$ cat config.mk
export PLATFORM = asap7
export DESIGN_NAME = seg_scan_3
export DESIGN_NICKNAME = d
export VERILOG_FILES = /design/src/rtl/seg_pkg.sv /design/src/rtl/bin2bcd_seq.sv /design/src/rtl/seg_scan_3.sv
export SDC_FILE = /design/constraint.sdc
export NUM_CORES = 1
export LEC_CHECK = 0
export CAP_MARGIN = 10
export CELL_PAD_IN_SITES_DETAIL_PLACEMENT = 1
export CELL_PAD_IN_SITES_GLOBAL_PLACEMENT = 1
export CORE_AREA = 1 1 10.5 20
export CORNER = TC
export CTS_CLUSTER_SIZE = 40
export DETAILED_ROUTE_END_ITERATION = 10
export DIE_AREA = 0 0 11.5 21
export DONT_BUFFER_PORTS = 1
export HOLD_SLACK_MARGIN = 8.0
export PLACE_DENSITY = 0.62
export SYNTH_ARGS = -nofsm -noshare
export SYNTH_HDL_FRONTEND = slang
export SYNTH_HIERARCHICAL = 1
export SYNTH_MINIMUM_KEEP_SIZE = 0
export SYNTH_SLANG_ARGS = --single-unit
$ cat constraint.sdc
# times in ps, capacitances in fF
create_clock -name clk -period 335 [get_ports clk]
set_input_delay 16.75 -clock clk [delete_from_list [all_inputs] [get_ports clk]]
set_output_delay 16.75 -clock clk [all_outputs]
set_load 2 [all_outputs]
$ cat src/rtl/seg_pkg.sv
// seg_pkg: shared encodings for the seg_scan_3 display stage.
// Converter FSM states, seven-segment digit patterns (active-low,
// {dp,g,f,e,d,c,b,a}) and the active-low one-hot digit enables.
package seg_pkg;

    typedef enum logic [1:0] {
        ST_IDLE  = 2'd0,
        ST_SHIFT = 2'd1,
        ST_DONE  = 2'd2
    } state_t;

    localparam logic [7:0] SEG_0     = 8'hC0;
    localparam logic [7:0] SEG_1     = 8'hF9;
    localparam logic [7:0] SEG_2     = 8'hA4;
    localparam logic [7:0] SEG_3     = 8'hB0;
    localparam logic [7:0] SEG_4     = 8'h99;
    localparam logic [7:0] SEG_5     = 8'h92;
    localparam logic [7:0] SEG_6     = 8'h82;
    localparam logic [7:0] SEG_7     = 8'hF8;
    localparam logic [7:0] SEG_8     = 8'h80;
    localparam logic [7:0] SEG_9     = 8'h90;
    localparam logic [7:0] SEG_BLANK = 8'hFF;

    localparam logic [2:0] AN_ONES = 3'b110;
    localparam logic [2:0] AN_TENS = 3'b101;
    localparam logic [2:0] AN_HUND = 3'b011;
    localparam logic [2:0] AN_OFF  = 3'b111;

    // Digit code to segment pattern; codes above 9 go dark.
    function automatic logic [7:0] seg_decode(input logic [3:0] d);
        case (d)
            4'd0:    seg_decode = SEG_0;
            4'd1:    seg_decode = SEG_1;
            4'd2:    seg_decode = SEG_2;
            4'd3:    seg_decode = SEG_3;
            4'd4:    seg_decode = SEG_4;
            4'd5:    seg_decode = SEG_5;
            4'd6:    seg_decode = SEG_6;
            4'd7:    seg_decode = SEG_7;
            4'd8:    seg_decode = SEG_8;
            4'd9:    seg_decode = SEG_9;
            default: seg_decode = SEG_BLANK;
        endcase
    endfunction

endpackage

$ cat src/rtl/bin2bcd_seq.sv
// bin2bcd_seq: sequential double-dabble converter, 8-bit binary to
// three BCD digits. Re-runs whenever the input differs from the last
// captured value; input changes mid-conversion are ignored.
module bin2bcd_seq
    import seg_pkg::*;
(
    input  logic        clk,
    input  logic        rst,
    input  logic [7:0]  in,
    output logic [11:0] bcd,
    output logic        done
);

    state_t      r_state, w_next;
    logic [7:0]  r_last;
    logic [7:0]  r_shreg;
    logic [11:0] r_scratch;
    logic [2:0]  r_cnt;
    logic [11:0] r_bcd;
    logic        r_done;
    logic [11:0] w_adj;
    logic        w_load, w_shift, w_finish;

    // State register.
    always_ff @(posedge clk or negedge rst) begin
        if (!rst) r_state <= ST_IDLE;
        else      r_state <= w_next;
    end

    // Next-state: 8 shifts, then one DONE cycle back to IDLE.
    always_comb begin
        w_next = r_state;
        case (r_state)
            ST_IDLE:  if (in != r_last) w_next = ST_SHIFT;
            ST_SHIFT: if (r_cnt == 3'd7) w_next = ST_DONE;
            ST_DONE:  w_next = ST_IDLE;
            default:  w_next = ST_IDLE;
        endcase
    end

    // FSM outputs steering the datapath.
    always_comb begin
        w_load   = (r_state == ST_IDLE) && (in != r_last);
        w_shift  = (r_state == ST_SHIFT);
        w_finish = (r_state == ST_DONE);
    end

    // Add-3 correction on every scratch nibble that is 5 or more.
    always_comb begin
        w_adj = r_scratch;
        for (int i = 0; i < 3; i++) begin
            if (r_scratch[i*4 +: 4] >= 4'd5)
                w_adj[i*4 +: 4] = r_scratch[i*4 +: 4] + 4'd3;
        end
    end

    // Datapath: capture, shift {scratch, shreg} left, publish result.
    always_ff @(posedge clk or negedge rst) begin
        if (!rst) begin
            r_last    <= 8'd0;
            r_shreg   <= 8'd0;
            r_scratch <= 12'd0;
            r_cnt     <= 3'd0;
            r_bcd     <= 12'd0;
            r_done    <= 1'b0;
        end else begin
            r_done <= w_finish;
            if (w_load) begin
                r_shreg   <= in;
                r_last    <= in;
                r_scratch <= 12'd0;
                r_cnt     <= 3'd0;
            end
            if (w_shift) begin
                r_scratch <= {w_adj[10:0], r_shreg[7]};
                r_shreg   <= {r_shreg[6:0], 1'b0};
                r_cnt     <= r_cnt + 3'd1;
            end
            if (w_finish) r_bcd <= r_scratch;
        end
    end

    assign bcd  = r_bcd;
    assign done = r_done;

endmodule

$ cat src/rtl/seg_scan_3.sv
// seg_scan_3: 3-digit multiplexed common-anode seven-segment driver fed
// by a sequential binary-to-BCD converter. The scan free-runs.
// Optional build macro SEG_SCAN_LZB_EN enables leading-zero blanking.
module seg_scan_3
    import seg_pkg::*;
#(
    parameter logic [15:0] SCAN_DIV = 16'd50000
) (
    input  logic        clk,
    input  logic        rst,
    input  logic [7:0]  in,
    output logic [11:0] bcd,
    output logic        done,
    output logic [2:0]  an,
    output logic [7:0]  seg
);

    logic [15:0] r_pre;
    logic [1:0]  r_idx;
    logic [2:0]  r_an;
    logic [7:0]  r_seg;
    logic        w_wrap;
    logic [3:0]  w_digit;
    logic [2:0]  w_an;
    logic        w_blank;
    logic [11:0] w_bcd;

    bin2bcd_seq u_conv (
        .clk  (clk),
        .rst  (rst),
        .in   (in),
        .bcd  (w_bcd),
        .done (done)
    );

    assign w_wrap = (r_pre == SCAN_DIV - 16'd1);

    // Prescaler and digit index: index steps 0->1->2->0 on each wrap.
    always_ff @(posedge clk or negedge rst) begin
        if (!rst) begin
            r_pre <= 16'd0;
            r_idx <= 2'd0;
        end else if (w_wrap) begin
            r_pre <= 16'd0;
            r_idx <= (r_idx == 2'd2) ? 2'd0 : r_idx + 2'd1;
        end else begin
            r_pre <= r_pre + 16'd1;
        end
    end

    // Select the digit and its enable for the current index.
    always_comb begin
        w_an    = AN_OFF;
        w_digit = 4'd0;
        w_blank = 1'b0;
        case (r_idx)
            2'd0: begin w_an = AN_ONES; w_digit = w_bcd[3:0];  end
            2'd1: begin w_an = AN_TENS; w_digit = w_bcd[7:4];  end
            2'd2: begin w_an = AN_HUND; w_digit = w_bcd[11:8]; end
            default: w_blank = 1'b1;
        endcase
`ifdef SEG_SCAN_LZB_EN
        if (r_idx == 2'd2 && w_bcd[11:8] == 4'd0)
            w_blank = 1'b1;
        if (r_idx == 2'd1 && w_bcd[11:8] == 4'd0 && w_bcd[7:4] == 4'd0)
            w_blank = 1'b1;
`endif
    end

    // Output register: enables and pattern move together each cycle.
    always_ff @(posedge clk or negedge rst) begin
        if (!rst) begin
            r_an  <= AN_OFF;
            r_seg <= SEG_BLANK;
        end else begin
            r_an  <= w_an;
            r_seg <= w_blank ? SEG_BLANK : seg_decode(w_digit);
        end
    end

    assign bcd = w_bcd;
    assign an  = r_an;
    assign seg = r_seg;

endmodule

Yosys cells after proc, flatten, opt, wreduce, memory -nomap -nowiden:

Memory sizes are Yosys's and may differ from the RTL's.
Cells that the tools add are included.

* memories kept: 1
* bits of input ports: 10
* output and inout bits: 24
* memory bits (read-only): 112
* memory bits (writable): 0
* bits in registers: 75
* latch bits: 0

* add/subtract/negate cells: 6
* order comparisons: 3
* bitwise logic cells: 0
* reductions and logical operators: 6
* equal/unequal tests: 9
* div/mod/pow operators: 0
* shifts and indexed selects: 0
* muxes and demuxes: 17
* multiply operators: 0

Memory list
* (name not given): words 16, width 7, rd ports 1, clocked after Yosys merged registers in 0, write ports 0, RTL line seg_pkg.sv:31 `case (d)`

Operators with widths (number)
* 2-to-1 mux 12 bit: 2
* 2-to-1 mux 8 bit: 3
* adder 16 x 1 -> 16 bit (second input constant): 1
* == test 16 bit (second input constant): 1
* 2-to-1 mux 16 bit: 1
* greater-or-equal comparator 4 x 3 -> 1 bit (second input constant): 3
* one-hot mux 4 bit (3 select lines): 1
* 2-to-1 mux 3 bit: 3
* one-hot mux 3 bit (3 select lines): 1
* adder 4 x 2 -> 4 bit (second input constant): 2
* 2-to-1 mux 4 bit: 2
* inequality test 8 bit: 1
* 2-to-1 mux 2 bit: 3
* == test 2 x 1 -> 1 bit (second input constant): 2
* == test 2 bit (second input constant): 2
* logical NOT 2 bit: 2
* inequality test 2 bit (second input constant): 2
* one-hot mux 2 bit (2 select lines): 1
* adder 3 x 1 -> 3 bit (second input constant): 1
* adder 3 x 2 -> 3 bit (second input constant): 1
* == test 3 bit (second input constant): 1
* OR reduction 3 bit: 1
* adder 2 x 1 -> 2 bit (second input constant): 1
* AND reduction 2 bit: 1
* other kinds (2): 2

Logic depth before layout (Yosys ltp):

Gate-level depths: netlist (run 1).

* depth in word-level cells: 4
* depth in mapped cells: 7

Hierarchy:

The synthesis (run 1) kept the hierarchy.

Modules (own cells, without submodules)
* bin2bcd_seq: area an instance 35.998 µm², cells an instance 245, instances 1
* seg_scan_3: area an instance 21.403 µm², cells an instance 138, instances 1

Worst setup path before layout (run 1):

OpenSTA, ideal clock, no wires.

* path type: reg2reg
* start point: register r_pre[0]
* end point: register r_pre[15]
* setup slack: 33.7 ps
* library setup time: 18.6 ps
* path buffers: 0
* cell stages (with the launch flop): 6
* data required time: 316.4 ps
* arrival: 282.7 ps
* cell sequence: DFFASRHQNx1 -> OR4x1 -> OR5x1 -> OR5x1 -> XNOR2x1 -> AND2x4

* longest elaborated chain between the ends: 2
* elaborated cells between the ends (all ways): 3
* classes of those cells: add/sub: 1; eq/ne: 1; mux: 1

Ends and longest elaborated chain
* from (decl): RTL line seg_scan_3.sv:18 `logic [15:0] r_pre;`
* from (signal assigned): RTL line seg_scan_3.sv:47 `r_pre <= r_pre + 16'd1;`
* adder 16 x 1 -> 16 bit or == test 16 bit (tied branches): RTL line seg_scan_3.sv:47, seg_scan_3.sv:36
* 2-to-1 mux 16 bit *: RTL line seg_scan_3.sv:43 `end else if (w_wrap) begin`

Every way passes the cells marked *; elsewhere a longest branch is shown, timed or not.
A chain may end at the register's enable or synchronous reset.

Worst setup path in the final report (run 1):

* start point: register r_pre[2]
* end point: register r_pre[15]

The elaborated chain is that of the path after synthesis.

==> impl_metrics.yaml, run 1 <==
worst_setup_path:
  r2r-start: "r_pre[2]"
  cp.arrival_ps: 355
  critPathKind: "reg2reg"
  critPathMaxFanout: 6
  r2r_setup_slack_ps: 28
  cp_data_required_time_ps: 383
  r2r_cells: 5
  end_kind: "flip-flop"
  cp-start-kind: "flip-flop"
  startpoint: "r_pre[2]"
  r2r-end: "r_pre[15]"
  crit_end: "r_pre[15]"
route:
  ant_nets: 0
  vias_per_cell: 5.94
  drt_wl_total_mm: 1.10
  drt-initial-drc-count: 135
  drcViolationCount: 0
  vias: 3695
  drt_first_pass_iters: 4
  wl_per_cell_um: 1.77
floorplan:
  core.rowCount: 70
  chipHeight_um: 21
  ioPinCount: 34
  start_util_pct: 32.1
  core_area_um2: 179
  dieWidth_um: 11.5
  die_area_um2: 242
yosys:
  syn_inst: 383
  yosys.area.top_type: "DFFASRHQNx1"
  ys_seq_area_share_pct: 48.9
  synth_ff_type: "DFFASRHQNx1"
  yosys.area_share.simple_pct: 16.6
  ys_ff_latch: 74
  synth_comb_area_leader: "compound AO/OA/AOI/OAI gates"
  synth-compound-area-share_pct: 21.5
  synthTopCellsByArea: "DFFASRHQNx1 (49%), AO21x1 (5.6%), INVx1 (4.2%)"
  synth_xor_area_share_pct: 6.10
  netlist-cell-type-count: 38
  yosys.area_share.adder_pct: 0
  yosys.area.top_type_share_pct: 48.9
  yosysWarnings: 33
  syn_area_per_cell_um2: 0.150
  async_flop_share_pct: 100
  syn-cell-area_um2: 57.4
sta:
  fin_setup_tns_ps: 0
  setup_viol: 0
  timing.final.ws_setup_ps: 27.8
  fin_crit_sh_pct: 91.7
  hold_violations: 0
  whs_ps: 11.6
  clock.fmax_mhz: 3250
  min_period_ps: 307
  drv_slew: 0
  worstMarginPinSlew_ps: 120
  rsz0062_at_grt: "false"
  finClkSkew_ps: 4.47
  slew_headroom_pct: 62.3
power_and_ir_drop:
  p_seq_share_pct: 39.3
  p_comb_share_pct: 44.0
  switchingPower_uw: 420
  power_leakage_nw: 42.3
  power.share.clock_pct: 16.7
  peakVddDrop_v: 0.00379
  p_int_uw: 670
  switching_share_pct: 38.5
  p_per_area_nw_per_um2: 16200
clock_network:
  cts_sinks: 74
  cts_hold_buf: 18
  cts_setup_buffers: 0
  tritoncts: "done"
  cts_buffer_depth: 2
  cts_buffers: 9
  cts-root-buf: "BUFx4"
  clk_pin_slew_worst_paths_ps: 23
  clk_latency_ps: 64
  h-tree-depth: 3
finish:
  layout_commonest_cell: "TIEHIx1"
  final_cells: 622
  area_delta_synth_final_pct: 17.3
  layout.nets: 488
  finish.instance_area_um2: 67.4
  seq_area_um2: 28.1
  multi_input_area_um2: 25.4
  mostFrequentLayoutCells: "TIEHIx1 (75), DFFASRHQNx1 (74), INVx1 (55)"
  layout-drive-gt1-share_pct: 24.1
  n_fill_cell: 1052
  antennaDiodeCount: 0
place:
  io_buffers: 0
  place_ws_ps: 31.1
  dpl_cell_area_um2: 63.9
  dp.cells: 586
  routabilityCongestion: 0.522
  hpwl_um: 775
global_route:
  grt_pass1_wl_mm: 1.77
  grt_overflow_total: 0
  grt_max_degree: 75
  grt_usage_pct: 5.78
  grt_pass1_vias: 3523
min_path:
  hold_path.class: "in2reg"
run_status:
  status: "complete, no violations"
job:
  maxCapViolCount: 0
-- stage by stage --
stage          power [mW]  util (%)
3_5_place_dp        0.907      35.8
6_report             1.09      37.7
3_3_place_gp        0.903      35.8
2_1_floorplan       0.862         -
5_1_grt              1.14      37.7
4_1_cts              1.10      37.6
-- cell usage after synthesis (3+ instances only) --
master	number
DFFASRHQNx1	74
INVx1	55
AO21x1	37
NAND2x1	23
OA21x2	19
AND2x2	16
OR3x1	15
BUFx2	13
NOR2x1	13
AOI22x1	10
AND3x1	9
OA211x2	9
OR2x2	9
AO32x1	8
OAI21x1	8
XOR2x1	8
XOR2x2	8
AO221x1	7
AO22x1	5
OR4x1	4
XNOR2x2	4
AND4x1	3
AND4x2	3
AND5x1	3
AOI211x1	3
-- worst min-delay path by stage --
| stage | startpoint | slack (ps) | depth (start not counted) | end |
|---|---|---|---|---|
| detailed placement | rst | -3 | 0 | seg[0] |
| global route | in[1] | 8 | 4 | u_conv/r_last[1] |
| CTS | in[5] | 8 | 5 | u_conv/r_shreg[5] |
| finish | in[5] | 12 | 5 | u_conv/r_shreg[5] |
| floorplan | rst | -10 | 0 | an[0] |
| global placement | rst | -3 | 0 | seg[0] |
-- worst max-delay path, cell delays in order (launching register included) --
cell,delay (ps)
DFFASRHQNx1,71
OR4x1,53
OR5x1,69
OR5x1,61
XNOR2x1,17
AND2x4,21
-- routing by layer --
metal  share of wire (%)  GRT usage, %  wire [µm]
M3                    55          12.6        601
M4                   4.8          1.51         53
M5                   2.9          1.96         32
M7                     0             0          0
M6                     0             0          0
M2                    38          11.9        414
-- power by group through the flow --
stage / registers, mW / clock network [mW] / logic (mW)
detailed placement: 0.436 / 0 / 0.471
finish: 0.428 / 0.182 / 0.480
global placement: 0.435 / 0 / 0.468
CTS: 0.429 / 0.187 / 0.484
global route: 0.435 / 0.194 / 0.509
floorplan: 0.422 / 0 / 0.440
-- flip-flops by register name, indices dropped and copies added (netlist names) --
register / count
u_conv/r_cnt: 3
u_conv/r_shreg: 8
u_conv/r_last: 8
r_idx: 2
r_pre: 16
an: 3
u_conv/r_state: 2
u_conv/done: 1
seg: 7
u_conv/r_scratch: 12
u_conv/bcd: 12
-- logic make-up after synthesis --
logic type      count (synthesis)
flops                          74
xor+xnor                       21
compound gates                110
other cells                     2
buf+inv                        73
simple gates                  103
-- area by class of cell --
class,count,share of cell area [%]
Timing Repair Buffer,28,3.48
Multi-Input combinational cell,234,37.7
Tie cell,75,4.87
Tap cell,140,6.06
Clock buffer,12,2.23
Clock inverter,3,0.368
Sequential cell,74,41.6
Inverter,56,3.66
No activity file was read; power rests on OpenSTA's default activity.
==> run 2, diff against run 1 <==
- RECOVER_POWER: default -> 25
==> run 2 against run 1 <==
Against the previous run:
- the flow now finishes with violations (slew limit)
- combinational power about the same
- clock skew decreased by 0.23 ps
- via count increased by 0.38%
- critical path depth unchanged
- worst hold slack got worse by 0.17 ps
- first-iteration DRC count increased by 10%
- sequential power about the same
- non-clock buffer count unchanged
- global-route usage unchanged
- routed wire length increased by 0.27%
- cell area decreased by 0.26%
- critical path type unchanged
- critical endpoint unchanged
==> impl_metrics.yaml, run 2 (synthesis results as in run 1) <==
run_status:
  status: "finished, violations left"
  violations: "slew limit"
clock_network:
  cts_setup_buffers: 0
  clk_latency_ps: 64
  cts_sinks: 74
  cts_hold_buf: 18
  clk_pin_slew_worst_paths_ps: 23
  h-tree-depth: 3
  cts-root-buf: "BUFx4"
  cts_buffers: 9
  cts_buffer_depth: 2
  tritoncts: "done"
route:
  drt_first_pass_iters: 4
  vias_per_cell: 5.96
  wl_per_cell_um: 1.78
  ant_nets: 0
  drt_wl_total_mm: 1.11
  drt-initial-drc-count: 149
  vias: 3709
  drcViolationCount: 0
global_route:
  grt_pass1_vias: 3523
  grt_max_degree: 75
  grt_pass1_wl_mm: 1.77
  grt_overflow_total: 0
  grt_usage_pct: 5.78
finish:
  finish.instance_area_um2: 67.2
  layout_commonest_cell: "TIEHIx1"
  largest_reg_flops: 16
  layout.nets: 488
  antennaDiodeCount: 0
  mostFrequentLayoutCells: "TIEHIx1 (75), DFFASRHQNx1 (74), INVx1 (55)"
  regMostFlops: "r_pre"
  area_delta_synth_final_pct: 17.0
  layout-drive-gt1-share_pct: 24.1
sta:
  fin_crit_sh_pct: 91.7
  slew_headroom_pct: -5.32
  whs_ps: 11.5
  rsz0062_at_grt: "false"
  min_period_ps: 307
  clock.fmax_mhz: 3260
  hold_violations: 0
  drv_slew: 75
  fin_setup_tns_ps: 0
  worstMarginPinSlew_ps: 337
  setup_viol: 0
  finClkSkew_ps: 4.25
worst_setup_path:
  critPathKind: "reg2reg"
  end_kind: "flip-flop"
  r2r-end: "r_pre[15]"
  critPathMaxFanout: 6
  cp-start-kind: "flip-flop"
  r2r_setup_slack_ps: 28
  cp_data_required_time_ps: 383
  r2r-start: "r_pre[2]"
  r2r_cells: 5
  cp.arrival_ps: 355
min_path:
  holdPathStages: 5
  hold_path.class: "in2reg"
  min-delay-start: "in[5]"
  hold_path_end: "u_conv/r_shreg[5]"
floorplan:
  chipHeight_um: 21
  dieWidth_um: 11.5
  core.rowCount: 70
  die_area_um2: 242
  ioPinCount: 34
  core_area_um2: 179
  start_util_pct: 32.1
power_and_ir_drop:
  total_power_mw: 1.09
  peakVddDrop_v: 0.00379
  power_leakage_nw: 42.0
  p_per_area_nw_per_um2: 16200
place:
  routabilityCongestion: 0.522
  io_buffers: 0
  dpl_cell_area_um2: 63.9
  hpwl_um: 775
job:
  maxCapViolCount: 0
[run 2: cell types whose count changed in the layout (fill, tap and decap cells not counted)]
cell,previous run,this run
BUFx4,9,10
BUFx2,19,20
BUFx8,3,1
[run 2: layout make-up]
class	instances	area (µm²)
Multi-Input combinational cell	234	25.4
Clock inverter	3	0.248
Clock buffer	12	1.50
Timing Repair Buffer	28	2.17
Tap cell	140	4.08
Sequential cell	74	28.1
Tie cell	75	3.28
Fill cell	1050	111
Inverter	56	2.46
[run 2: worst max-delay path by stage]
stage,start,to
6_report,r_pre[2],r_pre[15]
5_1_grt,r_pre[2],r_pre[15]
4_1_cts,r_pre[2],r_pre[15]
3_5_place_dp,r_pre[2],r_pre[15]
3_3_place_gp,r_pre[2],r_pre[15]
2_1_floorplan,r_pre[0],r_pre[15]
[run 2: power breakdown]
group	internal (mW)	switching, mW
Clock	0.0874	0.0945
Sequential	0.351	0.0773
Combinational	0.231	0.248
[run 2: stage by stage]
| stage | utilization (%) | std cells | worst slack (ps) |
|---|---|---|---|
| 3_5_place_dp | 35.8 | 586 | 31.1 |
| 4_1_cts | 37.6 | 619 | 27.4 |
| 5_1_grt | 37.6 | 622 | 19.3 |
| 6_report | 37.6 | 622 | 27.9 |
| 2_1_floorplan | - | 456 | 33.7 |
| 3_3_place_gp | 35.8 | 586 | 32.8 |
[run 2: critical path, cell delays in order (launching register included)]
cell and delay, ps:
DFFASRHQNx1 71, OR4x1 53, OR5x1 69, OR5x1 60, XNOR2x1 17, AND2x4 21
[run 2: routing by layer]
layer  vias up  routed length [µm]  track usage (%)
M4          31                  51             1.51
M5           0                  30             1.96
M2        2161                 410             11.9
M3         114                 613             12.6
M7           -                   0                0
M1        1403                   -                -
M6           0                   0                0
==> run 3, diff against run 2 <==
--- a/config.mk
+++ b/config.mk
@@ -6,12 +6,14 @@
 export NUM_CORES = 1
 export LEC_CHECK = 0
+export ABC_AREA = 1
+export ABC_CLOCK_PERIOD_IN_PS = 335
 export CAP_MARGIN = 10
 export CELL_PAD_IN_SITES_DETAIL_PLACEMENT = 1
 export CELL_PAD_IN_SITES_GLOBAL_PLACEMENT = 1
-export CORE_AREA = 1 1 10.5 20
+export CORE_AREA = 1 1 11 21.1
 export CORNER = TC
 export CTS_CLUSTER_SIZE = 40
 export DETAILED_ROUTE_END_ITERATION = 10
-export DIE_AREA = 0 0 11.5 21
+export DIE_AREA = 0 0 12 22.1
 export DONT_BUFFER_PORTS = 1
 export HOLD_SLACK_MARGIN = 8.0
==> constraint.sdc (replaced) <==
# times in ps, capacitances in fF
create_clock -name clk -period 335 [get_ports clk]
set_input_delay 16.75 -clock clk [delete_from_list [all_inputs] [get_ports clk]]
set_output_delay 16.75 -clock clk [all_outputs]
set_load 5 [all_outputs]
==> run 3 against run 2 <==
Against the previous run:
- the run still ends with slew limit unresolved
- flip-flop and latch count unchanged
- sequential power down 2%
- first-iteration DRC count is 71% lower
- register-to-register slack improved by 15 ps
- utilization rose by 0.51 points
- setup slack better by 15 ps
- largest power group unchanged
- highest routed layer unchanged
==> impl_metrics.yaml, run 3 <==
run_status:
  status: "finished, violations left"
  violations: "slew limit"
sta:
  fin_setup_tns_ps: 0
  min_period_ps: 292
  setup_viol: 0
  clock.fmax_mhz: 3420
  hold_violations: 0
  drv_slew: 75
  fin_crit_sh_pct: 87.2
  rsz0062_at_grt: "false"
  slew_headroom_pct: -9.27
  finClkSkew_ps: 4.25
  worstMarginPinSlew_ps: 350
worst_setup_path:
  startpoint: "u_conv/r_last[4]"
  critPathKind: "reg2reg"
  crit_end: "u_conv/r_last[0]"
  critPathMaxFanout: 16
  r2r-start: "u_conv/r_last[4]"
  end_kind: "flip-flop"
  cp_data_required_time_ps: 384
  cp.arrival_ps: 341
  r2r-end: "u_conv/r_last[0]"
  cp-start-kind: "flip-flop"
  r2r_setup_slack_ps: 43
  r2r_cells: 9
yosys:
  ys_ff_latch: 74
  yosys-top-cells-count: "DFFASRHQNx1 (74), INVx1 (54), NAND2x1 (44), OAI21x1 (44), NOR2x1 (42)"
  async_flop_share_pct: 100
  synthTopCellsByArea: "DFFASRHQNx1 (44%), OAI21x1 (8.0%), NAND2x1 (6.0%)"
  syn_area_per_cell_um2: 0.152
  yosys.area.top_type_share_pct: 43.6
  syn_inst: 424
  syn-cell-area_um2: 64.3
  yosysWarnings: 33
  ys_seq_area_share_pct: 43.6
  netlist-cell-type-count: 36
  synth_ff_type: "DFFASRHQNx1"
  yosys.area.top_type: "DFFASRHQNx1"
  yosysMostFrequentCell: "DFFASRHQNx1"
clock_network:
  clk_latency_ps: 65
  h-tree-depth: 3
  cts_sinks: 74
  tritoncts: "done"
  cts-root-buf: "BUFx4"
  cts_buffer_depth: 2
  clk_pin_slew_worst_paths_ps: 25
  cts_buffers: 9
floorplan:
  core.rowCount: 74
  start_util_pct: 32.4
  core_area_um2: 199
  chipHeight_um: 22.1
  ioPinCount: 34
  die_area_um2: 265
  dieWidth_um: 12
power_and_ir_drop:
  p_comb_share_pct: 51.1
  power_leakage_nw: 47.4
  peakVddDrop_v: 0.00468
  power.share.clock_pct: 15.2
  p_per_area_nw_per_um2: 16500
  switching_share_pct: 45.2
  p_int_uw: 685
  p_seq_share_pct: 33.6
  total_power_mw: 1.25
  switchingPower_uw: 565
finish:
  regMostFlops: "r_pre"
  n_fill_cell: 1195
  mostFrequentLayoutCells: "TIEHIx1 (75), DFFASRHQNx1 (74), INVx1 (54)"
  multi_input_area_um2: 31.4
  layout_commonest_cell: "TIEHIx1"
  largest_reg_flops: 16
  layout.nets: 555
  layout-drive-gt1-share_pct: 22.9
  fin_util_pct: 38.1
  seq_area_um2: 28.1
  antennaDiodeCount: 0
  area_delta_synth_final_pct: 17.7
place:
  io_buffers: 0
  hpwl_um: 775
  routabilityCongestion: 0.512
global_route:
  grt_max_degree: 75
  grt_overflow_total: 0
  grt_pass1_vias: 3690
  grt_usage_pct: 5.28
  grt_pass1_wl_mm: 1.78
job:
  maxCapViolCount: 0
route:
  drcViolationCount: 0
  wl_per_cell_um: 1.54
  drt_first_pass_iters: 2
  vias_per_cell: 5.34
  vias: 3726
  drt_wl_total_mm: 1.07
  drt-initial-drc-count: 43
  ant_nets: 0
min_path:
  hold_path.class: "in2reg"
[run 3: changes by cell type after synthesis, moves of 9 or more]
cell / delta
AO21x1: -9
AOI22x1: -10
BUFx2: -10
NAND2x1: +21
NAND3x1: +23
NOR2x1: +29
OA211x2: -9
OA21x2: -17
OAI21x1: +36
[run 3: repair_timing]
item,CTS,global route
endpoints found under the hold margin,90,0
setup buffers,0,0
hold buffers,44,0
[run 3: per-stage QoR]
step | hold WS (ps) | area [µm²] | worst slack, ps | std cells
floorplan | -9.92 | 67.5 | 80.0 | 497
global placement | -4.67 | 70.6 | 51.6 | 638
detailed placement | -3.93 | 70.6 | 47.9 | 638
CTS | 12.2 | 75.9 | 45.7 | 698
global route | 19.0 | 75.7 | 30.6 | 698
finish | 20.9 | 75.7 | 43.0 | 698
[run 3: area by class of cell]
class                   instances  share of cell area, %
multi-input cells             272                   41.5
flip-flops and latches         74                   37.1
well taps                     148                   5.70
repair buffers                 50                   4.97
tie cells                      75                   4.33
inverters                      63                   3.91
clock buffers                  12                   2.02
clock inverters                 4                  0.482
[run 3: cells by family after synthesis]
logic type,share of synthesized area (%)
other,0.136
buffers and inverters,7.39
AO/OA/AOI/OAI,13.6
AND/OR/NAND/NOR,29.1
XOR/XNOR,6.17
flip-flops,43.6
[run 3: power groups by stage]
| stage | clock [mW] | sequential, mW | combinational (mW) |
|---|---|---|---|
| 3_3_place_gp | 0 | 0.428 | 0.606 |
| 5_1_grt | 0.203 | 0.427 | 0.679 |
| 4_1_cts | 0.195 | 0.422 | 0.648 |
| 2_1_floorplan | 0 | 0.415 | 0.586 |
| 6_report | 0.190 | 0.421 | 0.639 |
| 3_5_place_dp | 0 | 0.429 | 0.610 |
[run 3: how the worst min path moves through the flow]
stage / start / to / slack (ps) / depth (start not counted)
floorplan: rst / an[0] / -10 / 0
global route: in[7] / u_conv/r_last[7] / 19 / 6
detailed placement: rst / seg[3] / -4 / 0
CTS: rst / u_conv/bcd[10] / 12 / 4
global placement: rst / seg[3] / -5 / 0
finish: in[3] / u_conv/r_last[3] / 21 / 6
[run 3: worst max-delay path, cell delays in order (launching register included)]
cell and delay, ps:
DFFASRHQNx1 79, XOR2x2 38, NAND2x1 14, NOR2x1 13, AOI21x1 15, BUFx3 41
NAND2x1 15, BUFx2 26, OAI21x1 8, BUFx2 21
[run 3: metal layers]
layer  vias to the layer above  part of all wire, %  global-route usage (%)  wire length (µm)
M1                        1486                    -                       -                 -
M2                        2135                   39                    10.8               422
M3                          80                   54                    11.4               576
M4                          25                  4.3                    1.69                46
M5                           0                  2.5                    1.86                27
M6                           0                    0                       0                 0
M7                           -                    0                       0                 0
